===== src/rtl/display_scanner.sv =====
// Seven-segment scan driver: walks four active-low anodes with a blanking gap at the start
// of each slot. It latches display data through a valid/ready handshake and commits it only
// at frame boundaries, so a frame never shows a mix of old and new data.
module display_scanner #(
   parameter int unsigned DIGIT_PERIOD = 100000,
   parameter int unsigned BLANK_CYCLES = 1000
) (
   input  logic       clk,
   input  logic       rst_n,
   input  logic       display_en,
   input  logic       upd_valid,
   output logic       upd_ready,
   input  logic [5:0] value_in,
   input  logic       negative_in,
   input  logic       is_dec_in,
   output logic [3:0] digit,
   output logic [5:0] display_value,
   output logic       show_negative,
   output logic       is_dec,
   output logic       frame_start
);

   localparam int unsigned CntW = (DIGIT_PERIOD > 1) ? $clog2(DIGIT_PERIOD) : 1;
   localparam logic [CntW-1:0] CntLast  = CntW'(DIGIT_PERIOD - 1);
   localparam logic [CntW-1:0] CntBlank = CntW'(BLANK_CYCLES);

   logic [CntW-1:0] cnt_q, cnt_d;
   logic [1:0]      idx_q, idx_d;
   logic [3:0]      digit_q, digit_d;
   logic            pending_q, pending_d;
   logic [7:0]      shadow_q, shadow_d;    // {value, negative, is_dec}
   logic [7:0]      commit_q, commit_d;
   logic            frame_start_q;
   logic            boundary;
   logic            xfer;

   // Slot counter and digit index; the boundary is the last cycle of slot 3.
   always_comb begin
      cnt_d    = cnt_q;
      idx_d    = idx_q;
      boundary = (idx_q == 2'd3) && (cnt_q == CntLast);
      if (cnt_q == CntLast) begin
         cnt_d = '0;
         idx_d = idx_q + 2'd1;
      end else begin
         cnt_d = cnt_q + CntW'(1);
      end
   end

   // Anode pattern computed from the next counter state so the registered output lines up
   // with cnt/idx in the same cycle.
   always_comb begin
      digit_d = 4'b1111;
      if (display_en && (cnt_d >= CntBlank)) begin
         unique case (idx_d)
            2'd0: digit_d = 4'b1110;
            2'd1: digit_d = 4'b1101;
            2'd2: digit_d = 4'b1011;
            2'd3: digit_d = 4'b0111;
            default: digit_d = 4'b1111;
         endcase
      end
   end

   // Handshake capture and frame-boundary commit. While pending, ready is low so no
   // transfer can collide with the shadow-to-output copy.
   always_comb begin
      xfer      = upd_valid && !pending_q;
      pending_d = pending_q;
      shadow_d  = shadow_q;
      commit_d  = commit_q;
      if (boundary) begin
         if (pending_q) begin
            commit_d  = shadow_q;
            pending_d = 1'b0;
         end else if (xfer) begin
            // Offer on the boundary itself goes straight to the outputs.
            commit_d = {value_in, negative_in, is_dec_in};
         end
      end else if (xfer) begin
         shadow_d  = {value_in, negative_in, is_dec_in};
         pending_d = 1'b1;
      end
   end

   // State registers with asynchronous clear.
   always_ff @(posedge clk or negedge rst_n) begin
      if (!rst_n) begin
         cnt_q         <= '0;
         idx_q         <= 2'd0;
         digit_q       <= 4'b1111;
         pending_q     <= 1'b0;
         shadow_q      <= 8'd0;
         commit_q      <= 8'd0;
         frame_start_q <= 1'b0;
      end else begin
         cnt_q         <= cnt_d;
         idx_q         <= idx_d;
         digit_q       <= digit_d;
         pending_q     <= pending_d;
         shadow_q      <= shadow_d;
         commit_q      <= commit_d;
         frame_start_q <= boundary;
      end
   end

   assign upd_ready     = !pending_q;
   assign digit         = digit_q;
   assign display_value = commit_q[7:2];
   assign show_negative = commit_q[1];
   assign is_dec        = commit_q[0];
   assign frame_start   = frame_start_q;

endmodule


===== config.mk =====
export PLATFORM = ihp-sg13g2
export DESIGN_NAME = display_scanner
export DESIGN_NICKNAME = d
export VERILOG_FILES = /design/src/rtl/display_scanner.sv
export SDC_FILE = /design/constraint.sdc
export NUM_CORES = 1
export LEC_CHECK = 0
export BUFFER_PORTS_ARGS = -buffer_cell sg13g2_buf_2
export CAP_MARGIN = 40
export CORE_ASPECT_RATIO = 0.9
export CORE_MARGIN = 22
export CORE_UTILIZATION = 50
export DETAILED_ROUTE_END_ITERATION = 8
export GPL_ROUTABILITY_DRIVEN = 0
export PLACE_DENSITY = 0.7
export SLEW_MARGIN = 40
export SYNTH_ARGS = -nofsm -noshare
export SYNTH_HDL_FRONTEND = slang
export SYNTH_SLANG_ARGS = --single-unit

===== constraint.sdc =====
create_clock -name clk -period 1.43 [get_ports clk]
set_input_delay 0.0715 -clock clk [delete_from_list [all_inputs] [get_ports clk]]
set_output_delay 0.0715 -clock clk [all_outputs]
set_load 0.05 [all_outputs]

===== ihp-sg13g2_excerpts/config.mk =====
# Excerpt of ihp-sg13g2/config.mk
# A value set with ?= is a default, which the design's own settings replace.
export DONT_USE_CELLS += \
sg13g2_lgcp_1 \
sg13g2_sighold \
sg13g2_slgcp_1 \
sg13g2_dfrbp_2
export IO_PLACER_V ?= Metal2
export IO_PLACER_H ?= Metal3
export CORE_MARGIN ?= 17.5
export PLACE_DENSITY ?= 0.65
export MIN_ROUTING_LAYER    ?= Metal2
export MAX_ROUTING_LAYER    ?= Metal5

===== ihp-sg13g2_excerpts/tech.lef =====
# Excerpt of ihp-sg13g2/lef/sg13g2_tech.lef
LAYER Metal1
  TYPE ROUTING ;
  DIRECTION HORIZONTAL ;
  PITCH 0.42 ;
  WIDTH 0.16 ;
END Metal1
LAYER Metal2
  TYPE ROUTING ;
  DIRECTION VERTICAL ;
  PITCH 0.48 ;
  WIDTH 0.20 ;
END Metal2
LAYER Metal3
  TYPE ROUTING ;
  DIRECTION HORIZONTAL ;
  PITCH 0.42 ;
  WIDTH 0.20 ;
END Metal3
LAYER Metal4
  TYPE ROUTING ;
  DIRECTION VERTICAL ;
  PITCH 0.48 ;
  WIDTH 0.20 ;
END Metal4
LAYER Metal5
  TYPE ROUTING ;
  DIRECTION HORIZONTAL ;
  PITCH 0.42 ;
  WIDTH 0.20 ;
END Metal5
# Excerpt of ihp-sg13g2/lef/sg13g2_stdcell.lef
SITE CoreSite
  CLASS CORE ;
  SIZE 0.48 BY 3.78 ;
END CoreSite

===== ihp-sg13g2_excerpts/setRC.tcl =====
# Excerpt of ihp-sg13g2/setRC.tcl
# kohm/um and pF/um, for estimates until the routed wires are extracted.
set_layer_rc -layer Metal2 -resistance 2.53519E-03 -capacitance 1.69121E-04
set_layer_rc -layer Metal3 -resistance 1.54329E-03 -capacitance 1.82832E-04
set_layer_rc -layer Metal4 -resistance 6.31424E-04 -capacitance 1.66454E-04
set_layer_rc -layer Metal5 -resistance 6.84051E-04 -capacitance 8.57431E-05
set_wire_rc -signal -resistance 2.07259E-03 -capacitance 1.73072E-04
set_wire_rc -clock -resistance 2.48603E-03 -capacitance 1.44812E-04

===== ihp-sg13g2_excerpts/cells.lib =====
/* Excerpt of the cell library that the flow read, with its values unchanged. It holds, for a
   selection of cell families, the type with the most total area after synthesis. Some cells of the
   worst setup path after layout are included. Delay tables are given for some arcs of that path,
   cut to the rows and columns near its slews and loads. Further tables are examples, with their
   first few index points only. Other cells, attributes and tables are omitted. */
/* ihp-sg13g2/lib/sg13g2_stdcell_typ_1p20V_25C.lib */
library (sg13g2_stdcell_typ_1p20V_25C) {
  delay_model : table_lookup;
  capacitive_load_unit (1,pf);
  leakage_power_unit : "1pW";
  time_unit : "1ns";
  voltage_unit : "1V";
  input_threshold_pct_fall : 50;
  input_threshold_pct_rise : 50;
  nom_temperature : 25;
  nom_voltage : 1.2;
  output_threshold_pct_fall : 50;
  output_threshold_pct_rise : 50;
  slew_lower_threshold_pct_fall : 20;
  slew_lower_threshold_pct_rise : 20;
  slew_upper_threshold_pct_fall : 80;
  slew_upper_threshold_pct_rise : 80;
  operating_conditions (sg13g2_stdcell_typ_1p20V_25C) {
    process : 1;
    temperature : 25;
    voltage : 1.2;
  }
  power_lut_template (POWER_7x7ds1) {
    variable_1 : input_transition_time;
    variable_2 : total_output_net_capacitance;
  }
  lu_table_template (TIMING_DELAY_7x7ds1) {
    variable_1 : input_net_transition;
    variable_2 : total_output_net_capacitance;
  }
  power_lut_template (passive_POWER_7x1ds1) {
    variable_1 : input_transition_time;
  }
  cell (sg13g2_and2_1) {
    area : 9.072;
    pin (X) {
      direction : "output";
      function : "(A*B)";
      timing () {
        related_pin : "A";
        timing_sense : positive_unate;
        timing_type : combinational;
        cell_rise (TIMING_DELAY_7x7ds1) {
          index_1 ("0.0186, 0.0966, 0.174");
          index_2 ("0.001, 0.0234");
          values ( \
            "0.0662975, 0.135082", \
            "0.0984872, 0.168245", \
            "0.119611, 0.190195" \
          );
        }
      }
    }
    pin (A) {
      direction : "input";
      capacitance : 0.00254256;
    }
    pin (B) {
      direction : "input";
      capacitance : 0.00253612;
    }
  }
  cell (sg13g2_and4_1) {
    area : 14.5152;
    pin (X) {
      direction : "output";
      function : "(A*B*C*D)";
      timing () {
        related_pin : "B";
        timing_sense : positive_unate;
        timing_type : combinational;
        cell_rise (TIMING_DELAY_7x7ds1) {
          index_1 ("0.0966, 0.174");
          index_2 ("0.001, 0.0234");
          values ( \
            "0.157046, 0.240545", \
            "0.18056, 0.26552" \
          );
        }
      }
      timing () {
        related_pin : "D";
        timing_sense : positive_unate;
        timing_type : combinational;
        cell_rise (TIMING_DELAY_7x7ds1) {
          index_1 ("0.0186, 0.0966");
          index_2 ("0.001, 0.0234");
          values ( \
            "0.139669, 0.222515", \
            "0.167619, 0.250848" \
          );
        }
      }
    }
    pin (A) {
      direction : "input";
      capacitance : 0.00236977;
    }
    pin (B) {
      direction : "input";
      capacitance : 0.00249579;
    }
    pin (C) {
      direction : "input";
      capacitance : 0.00249119;
    }
    pin (D) {
      direction : "input";
      capacitance : 0.00249915;
    }
  }
  cell (sg13g2_buf_2) {
    area : 9.072;
    pin (X) {
      direction : "output";
      function : "A";
      timing () {
        related_pin : "A";
        timing_sense : positive_unate;
        timing_type : combinational;
        cell_rise (TIMING_DELAY_7x7ds1) {
          index_1 ("0.0186, 0.0966");
          index_2 ("0.001, 0.0468");
          values ( \
            "0.0560683, 0.126202", \
            "0.0935084, 0.164723" \
          );
        }
      }
    }
    pin (A) {
      direction : "input";
      capacitance : 0.00261926;
    }
  }
  cell (sg13g2_dfrbpq_1) {
    area : 48.9888;
    cell_leakage_power : 510.516;
    pin (Q) {
      direction : "output";
      function : "IQ";
      timing () {
        related_pin : "CLK";
        timing_sense : non_unate;
        timing_type : rising_edge;
        cell_rise (TIMING_DELAY_7x7ds1) {
          index_1 ("0.0186, 0.0966, 0.174");
          index_2 ("0.0234, 0.039, 0.0648");
          values ( \
            "0.221556, 0.264872, 0.336742", \
            "0.259702, 0.303134, 0.374646", \
            "0.28525, 0.328671, 0.400172" \
          );
        }
      }
    }
    pin (CLK) {
      direction : "input";
      capacitance : 0.00276968;
      internal_power () {
        rise_power (passive_POWER_7x1ds1) {
          index_1 ("0.0186, 0.0966");
          values ( \
            "0.0110468, 0.0106605" \
          );
        }
      }
    }
    pin (D) {
      direction : "input";
      capacitance : 0.00141962;
    }
    pin (RESET_B) {
      direction : "input";
      capacitance : 0.00508666;
    }
    ff (IQ,IQN) {
      clear : "RESET_B'";
      clocked_on : "CLK";
      next_state : "D";
    }
  }
  cell (sg13g2_mux2_1) {
    area : 18.144;
    cell_leakage_power : 246.339;
    pin (X) {
      direction : "output";
      function : "(!S*A0)+(S*A1)";
      timing () {
        related_pin : "A1";
        timing_sense : positive_unate;
        timing_type : combinational;
        cell_fall (TIMING_DELAY_7x7ds1) {
          index_1 ("0.0186, 0.0966");
          index_2 ("0.001, 0.0234");
          values ( \
            "0.0969935, 0.171768", \
            "0.128675, 0.204437" \
          );
        }
      }
    }
    pin (A0) {
      direction : "input";
      capacitance : 0.00278055;
    }
    pin (A1) {
      direction : "input";
      capacitance : 0.00288461;
    }
    pin (S) {
      direction : "input";
      capacitance : 0.00505031;
    }
  }
  cell (sg13g2_nand4_1) {
    area : 10.8864;
    cell_leakage_power : 91.5718;
    pin (Y) {
      direction : "output";
      function : "!(A*B*C*D)";
      internal_power () {
        related_pin : "D";
        rise_power (POWER_7x7ds1) {
          index_1 ("0.0186, 0.0966");
          index_2 ("0.001, 0.0234, 0.039");
          values ( \
            "0.00263713, 0.00259477, 0.00259175", \
            "0.00240867, 0.00250077, 0.00244315" \
          );
        }
      }
    }
    pin (A) {
      direction : "input";
      capacitance : 0.00287103;
    }
    pin (B) {
      direction : "input";
      capacitance : 0.00301034;
    }
    pin (C) {
      direction : "input";
      capacitance : 0.00302907;
    }
    pin (D) {
      direction : "input";
      capacitance : 0.00299934;
    }
  }
  cell (sg13g2_nor2_1) {
    area : 7.2576;
    pin (Y) {
      direction : "output";
      function : "!(A+B)";
      timing () {
        related_pin : "B";
        timing_sense : negative_unate;
        timing_type : combinational;
        cell_fall (TIMING_DELAY_7x7ds1) {
          index_1 ("0.0186, 0.0966, 0.174");
          index_2 ("0.001, 0.0234, 0.039");
          values ( \
            "0.0219387, 0.0737406, 0.108211", \
            "0.0431965, 0.119781, 0.157191", \
            "0.0545436, 0.154157, 0.198188" \
          );
        }
      }
    }
    pin (A) {
      direction : "input";
      capacitance : 0.00304068;
    }
    pin (B) {
      direction : "input";
      capacitance : 0.00291906;
    }
  }
  cell (sg13g2_xnor2_1) {
    area : 14.5152;
    cell_leakage_power : 194.767;
    pin (Y) {
      direction : "output";
      function : "!(A^B)";
    }
    pin (A) {
      direction : "input";
      capacitance : 0.00562179;
    }
    pin (B) {
      direction : "input";
      capacitance : 0.00508831;
    }
  }
}

---- Yosys cells after proc, flatten, opt, wreduce, memory -nomap -nowiden ----
Cells that the tools add are included.
cells by class
  reductions and logical operators ........ 9
  muxes and demuxes ....................... 8
  equal/unequal tests ..................... 5
  add/sub/neg operators ................... 2
  bitwise operators ....................... 1
  order comparisons ....................... 1
operator list
  kind                                                                 number
  adder 17 x 1 -> 17 bit, second input constant                        1
  equality test 17 bit, second input constant                          1
  greater-or-equal comparator 17 x 10 -> 1 bit, second input constant  1
  two-way mux 17 bit                                                   1
  two-way mux 8 bit                                                    2
  one-hot mux 4 bit (4 select lines)                                   1
  equality test 2 bit, second input constant                           3
  two-way mux 4 bit                                                    1
  AND reduction 2 bit                                                  2
  nonzero test 2 bit                                                   2
  logical AND 1 bit                                                    3
  adder 2 x 1 -> 2 bit, second input constant                          1
  equality test 2 x 1 -> 1 bit, second input constant                  1
  logical NOT 2 bit                                                    1
  two-way mux 1 bit                                                    2
  two-way mux 2 bit                                                    1
  logical NOT 1 bit                                                    1
  inverter 1 bit                                                       1
word-level totals
  output and inout port bits .............. 14
  logic and storage cells ................. 33
  register bits after elaboration ......... 41

---- Depth between registers and ports, before layout ----
  word-level depth ........................ 5
  mapped depth ............................ 8
  depth with buffers taken out ............ 5

---- Worst setup path after synthesis ----
Ideal clock, no wire load.
  kind .................................... register to register
  start ................................... reg cnt_q[0]
  end ..................................... reg digit_q[0], in the netlist digit[0]
  data arrival time ....................... 0.974 ns
  path buffers ............................ 1
  setup time .............................. 0.130 ns
  setup slack ............................. 0.326 ns
  clock period less this slack ............ 1.104 ns
  required time ........................... 1.300 ns
  cell stages (with the launch flop) ...... 7
  cell sequence ........................... dfrbpq_1 nand3_1 buf_4 nor4_1 mux2_1 a221oi_1 nor4_1
between the ends
  word-level cells in the longest chain between the ends .. 5
ends and longest elaborated chain
  element                                                                         RTL line  source
  start: declaration                                                              27        logic [CntW-1:0] cnt_q, cnt_d;
  start signal: assignment                                                        97        cnt_q <= cnt_d;
  adder 17 x 1 -> 17 bit / equality test 17 bit (equally long branches)           46, 42
  two-way mux 17 bit / two-way mux 2 bit (equally long branches)                  42        if (cnt_q == CntLast) begin
  greater-or-equal comparator 17 x 10 -> 1 bit, or another cell as far along      54        if (display_en && (cnt_d >= CntBlank)) begin
  logical AND 1 bit / one-hot mux 4 bit (4 select lines) (equally long branches)  54, 55
  two-way mux 4 bit (*)                                                           54
  end signal: assignment                                                          99        digit_q <= digit_d;
  end: declaration                                                                29        logic [3:0] digit_q, digit_d;
Every way passes the cells marked *; elsewhere a longest branch is shown, timed or not.
A chain may end at the register's enable or synchronous reset.

---- Worst setup path in the final report ----
  start ................................... reg cnt_q[10]
  end ..................................... reg cnt_q[16]
between the ends
  word-level cells in the longest chain between the ends .. 2
ends and longest elaborated chain
  element                                                                RTL line
  adder 17 x 1 -> 17 bit / equality test 17 bit (equally long branches)  46, 42
  two-way mux 17 bit (*)                                                 42
  net cnt_d[16]                                                          27
Mark *: on every way through the listed nets, which the timed path passes. The rest lies on a longest branch.

---- The excerpt's cells in the synthesized netlist ----
instances and area
  library cell                   number  area (µm²)
  dfrbpq_1                       41      2,008.5
  nand4_1                        27      293.9
  mux2_1                         10      181.4
  xnor2_1                        11      159.7
  nor2_1                         12      87.1
  and4_1                         2       29.0
  and2_1                         2       18.1
  types not in the excerpt (23)  85      827.4
  total                          190     3,605.2

---- Cell delays on the worst setup path of the routed design ----
With extracted wires. A load is pins plus wire; the timer also models wire resistance, so a delay can differ from the table's value at that load.
start of the path
  kind .................................... register to register
  clock arrival at the launching flip-flop .. 0.2250 ns
arcs
  library cell  pins    transitions  wire delay to the input (ns)  input slew (ns)  fanout  load (pF)  cell delay (ns)
  dfrbpq_1      CLK->Q  rise->rise   0.0000                        0.0432           6       0.0304     0.2526
  and4_1        B->X    rise->rise   0.0006                        0.1287           1       0.0067     0.1882
  and4_1        D->X    rise->rise   0.0001                        0.0525           3       0.0118     0.1920
  and2_1        A->X    rise->rise   0.0001                        0.0717           4       0.0153     0.1324
  buf_2         A->X    rise->rise   0.0001                        0.0734           8       0.0320     0.1303
  buf_1         A->X    rise->rise   0.0002                        0.0751           5       0.0184     0.1252
  nor2_1        B->Y    rise->fall   0.0001                        0.0831           1       0.0033     0.0470
  mux2_1        A1->X   fall->fall   0.0000                        0.0299           1       0.0038     0.1110
at the end point
  data arrival time ....................... 1.4047 ns
  required time ........................... 1.5445 ns
  setup slack ............................. 0.1398 ns

==> results.toml <==
[clock_tree]
cts_root_buffer = "buf_4"
cts_htree_levels = 3
insertion_delay_ns = 0.23
postCtsHoldBufs = 0
cts.clk_slew.worst_paths_ns = 0.05
clock_path_buffers = 2
cts_resized = 0
cts_buffers = 9
cts_tree = "built"
postCtsSetupRepairBufs = 0
cts.sinks = 41

[timing]
hold_viol = 0
rsz0062_at_grt = "false"
fin_skew_ns = 0.004516
tightest_slew_ns = 0.2258
maxSlewHeadroom_pct = 91.00
fin_crit_sh_pct = 90.22
max_freq_mhz = 775.1
setup_viol = 0
fin_crit_ns = 1.290
whs_ns = 0.04509
drv_fanout = 0
tns_ns = 0
maxSlewViolCount = 0

[grt]
gr-usage-all-layers_pct = 5.080
first_global_vias = 1520
antenna_found_initial = 0
overflow = 0
grt_max_degree = 9
grt_pass1_wl_mm = 9.302

[synthesis]
syn_area_sq_um = 3605
ys_top_cells_by_area = "dfrbpq_1 (56%), nand4_1 (8.2%), nand2_1 (5.8%)"
synthCells = 190
synthTopCellsByCount = "dfrbpq_1 (41), nand2_1 (29), nand4_1 (27)"
synthDistinctLibCells = 30
yosysTopAreaCell = "dfrbpq_1"
syn_nets = 202
yosys.area.top_type_share_pct = 55.71
yosysWarnings = 1
ys_ff_latch = 41
ys_seq_area_share_pct = 55.71
syn_area_per_cell_sq_um = 18.97
ys.flop_type = "dfrbpq_1"
synth.most_common_cell = "dfrbpq_1"

[die]
placementRows = 21
pin_count = 26
die_h_um = 124.6
die_area_sq_um = 16630
core_area_sq_um = 7087
start_util_pct = 50.87
die_w_um = 133.5
taps = 0

[power]
leakage_nw = 203.4
power_per_cell_area_nw_per_um2 = 513.0
ir_worst_vdd_v = 0.005667

[final_layout]
fillCellCount = 399
fin_util_pct = 57.27
num_antenna_cells = 0
drive_gt1_share_pct = 18.85
nNetsFinal = 251
syn_to_final_growth_pct = 12.58

[routing]
drc_errors = 0
wl_per_cell_um = 23.79
via_count = 1482
drt_wl_total_mm = 5.804
drtAntennaViolNets = 0
drt_iter0_markers = 102
drtPass1Iterations = 6
vias_per_cell = 6.074

[setup_path]
cp-end-kind = "flip-flop"
start_kind = "flip-flop"
required_ns = 1.54
crit_type = "flip-flop to flip-flop"
crit_arrival_ns = 1.40
crit_fanout = 8

[min_path]
holdCritPathClass = "input pin to flip-flop"

[placement]
dpl.hpwl_mm = 4.453
port_buffers = 25

[outcome]
status = "finished, final reports clean"

[flow_run]
drv_cap = 0
## layout by cell type (no fill, tap or decap), drive strengths merged
master	instances
dfrbpq	41
or3	1
inv	17
nor4	8
nand4	27
and4	2
nor3	4
nand3	4
buf	55
mux2	10
nor2b	3
xor2	5
o21ai	2
nand2	30
a21o	1
nand2b	3
xnor2	11
nor2	13
and3	1
or2	3
a221oi	1
and2	2
## critical path: stages, from the launching register on
cell	delay [ns]
dfrbpq_1	0.25
and4_1	0.19
and4_1	0.19
and2_1	0.13
buf_2	0.13
buf_1	0.13
nor2_1	0.05
mux2_1	0.11
## registers in the layout, summed over array words and instances (netlist names)
name / flops
cnt_q: 17
commit_q: 8
digit: 4
frame_start: 1
idx_q: 2
pending_q: 1
shadow_q: 8
## routing by layer
| layer | track usage, % | routed length [um] | up-vias |
|---|---|---|---|
| Metal4 | 0 | 142 | 0 |
| Metal1 | - | - | 804 |
| Metal2 | 12.96 | 3064 | 651 |
| Metal5 | 0 | 0 | - |
| Metal3 | 7.961 | 2597 | 27 |
## path summary, 6_finish.rpt
kind | start | to | slack [ns] | cells past startpoint
max | cnt_q[10]$_DFF_PN0_ | cnt_q[16]$_DFF_PN0_ | 0.14 | 7
max reg2reg | cnt_q[10]$_DFF_PN0_ | cnt_q[16]$_DFF_PN0_ | 0.14 | 7
max in group asynchronous | rst_n | cnt_q[13]$_DFF_PN0_ | 0.93 | 3
min in group asynchronous | rst_n | cnt_q[5]$_DFF_PN0_ | 0.08 | 1
min | negative_in | shadow_q[1]$_DFFE_PN0P_ | 0.05 | 2
min reg2reg | idx_q[0]$_DFF_PN0_ | digit[2]$_DFF_PN1_ | 0.30 | 1
## through the flow
stage,instances,cell area [sq um],setup WS [ns],total power [mW]
floorplan,190,3605,0.3258,1.556
global placement,226,3866,0.1096,1.589
detailed placement,226,3866,0.1054,1.591
finish,244,4059,0.1398,2.082
global route,244,4059,0.02091,2.138
CTS,242,4035,0.08556,2.093
## report_power, final
group / total [mW] / switching [mW] / internal [mW]
Sequential: 1.53 / 0.00647 / 1.52
Clock: 0.510 / 0.265 / 0.246
Combinational: 0.0434 / 0.0230 / 0.0204
## cell type report
type / instances / area (sq um) / area share (%)
sequential: 41 / 2009 / 49.49
timing repair buffer: 46 / 397.4 / 9.790
clock buffer: 9 / 130.6 / 3.219
multi-input combinational: 131 / 1430 / 35.23
clock inverter: 7 / 38.10 / 0.9388
inverter: 10 / 54.43 / 1.341
## kinds of logic (layout without fill, tap and decap cells)
family,after synthesis,after routing,share of synthesized area (%)
AND/OR/NAND/NOR,101,101,26.93
flip-flops,41,41,55.71
buffers and inverters,18,72,4.630
XOR/XNOR,16,16,6.442
multiplexers,10,10,5.033
AO/OA/AOI/OAI,4,4,1.258
(Power assumes the default switching activity.)
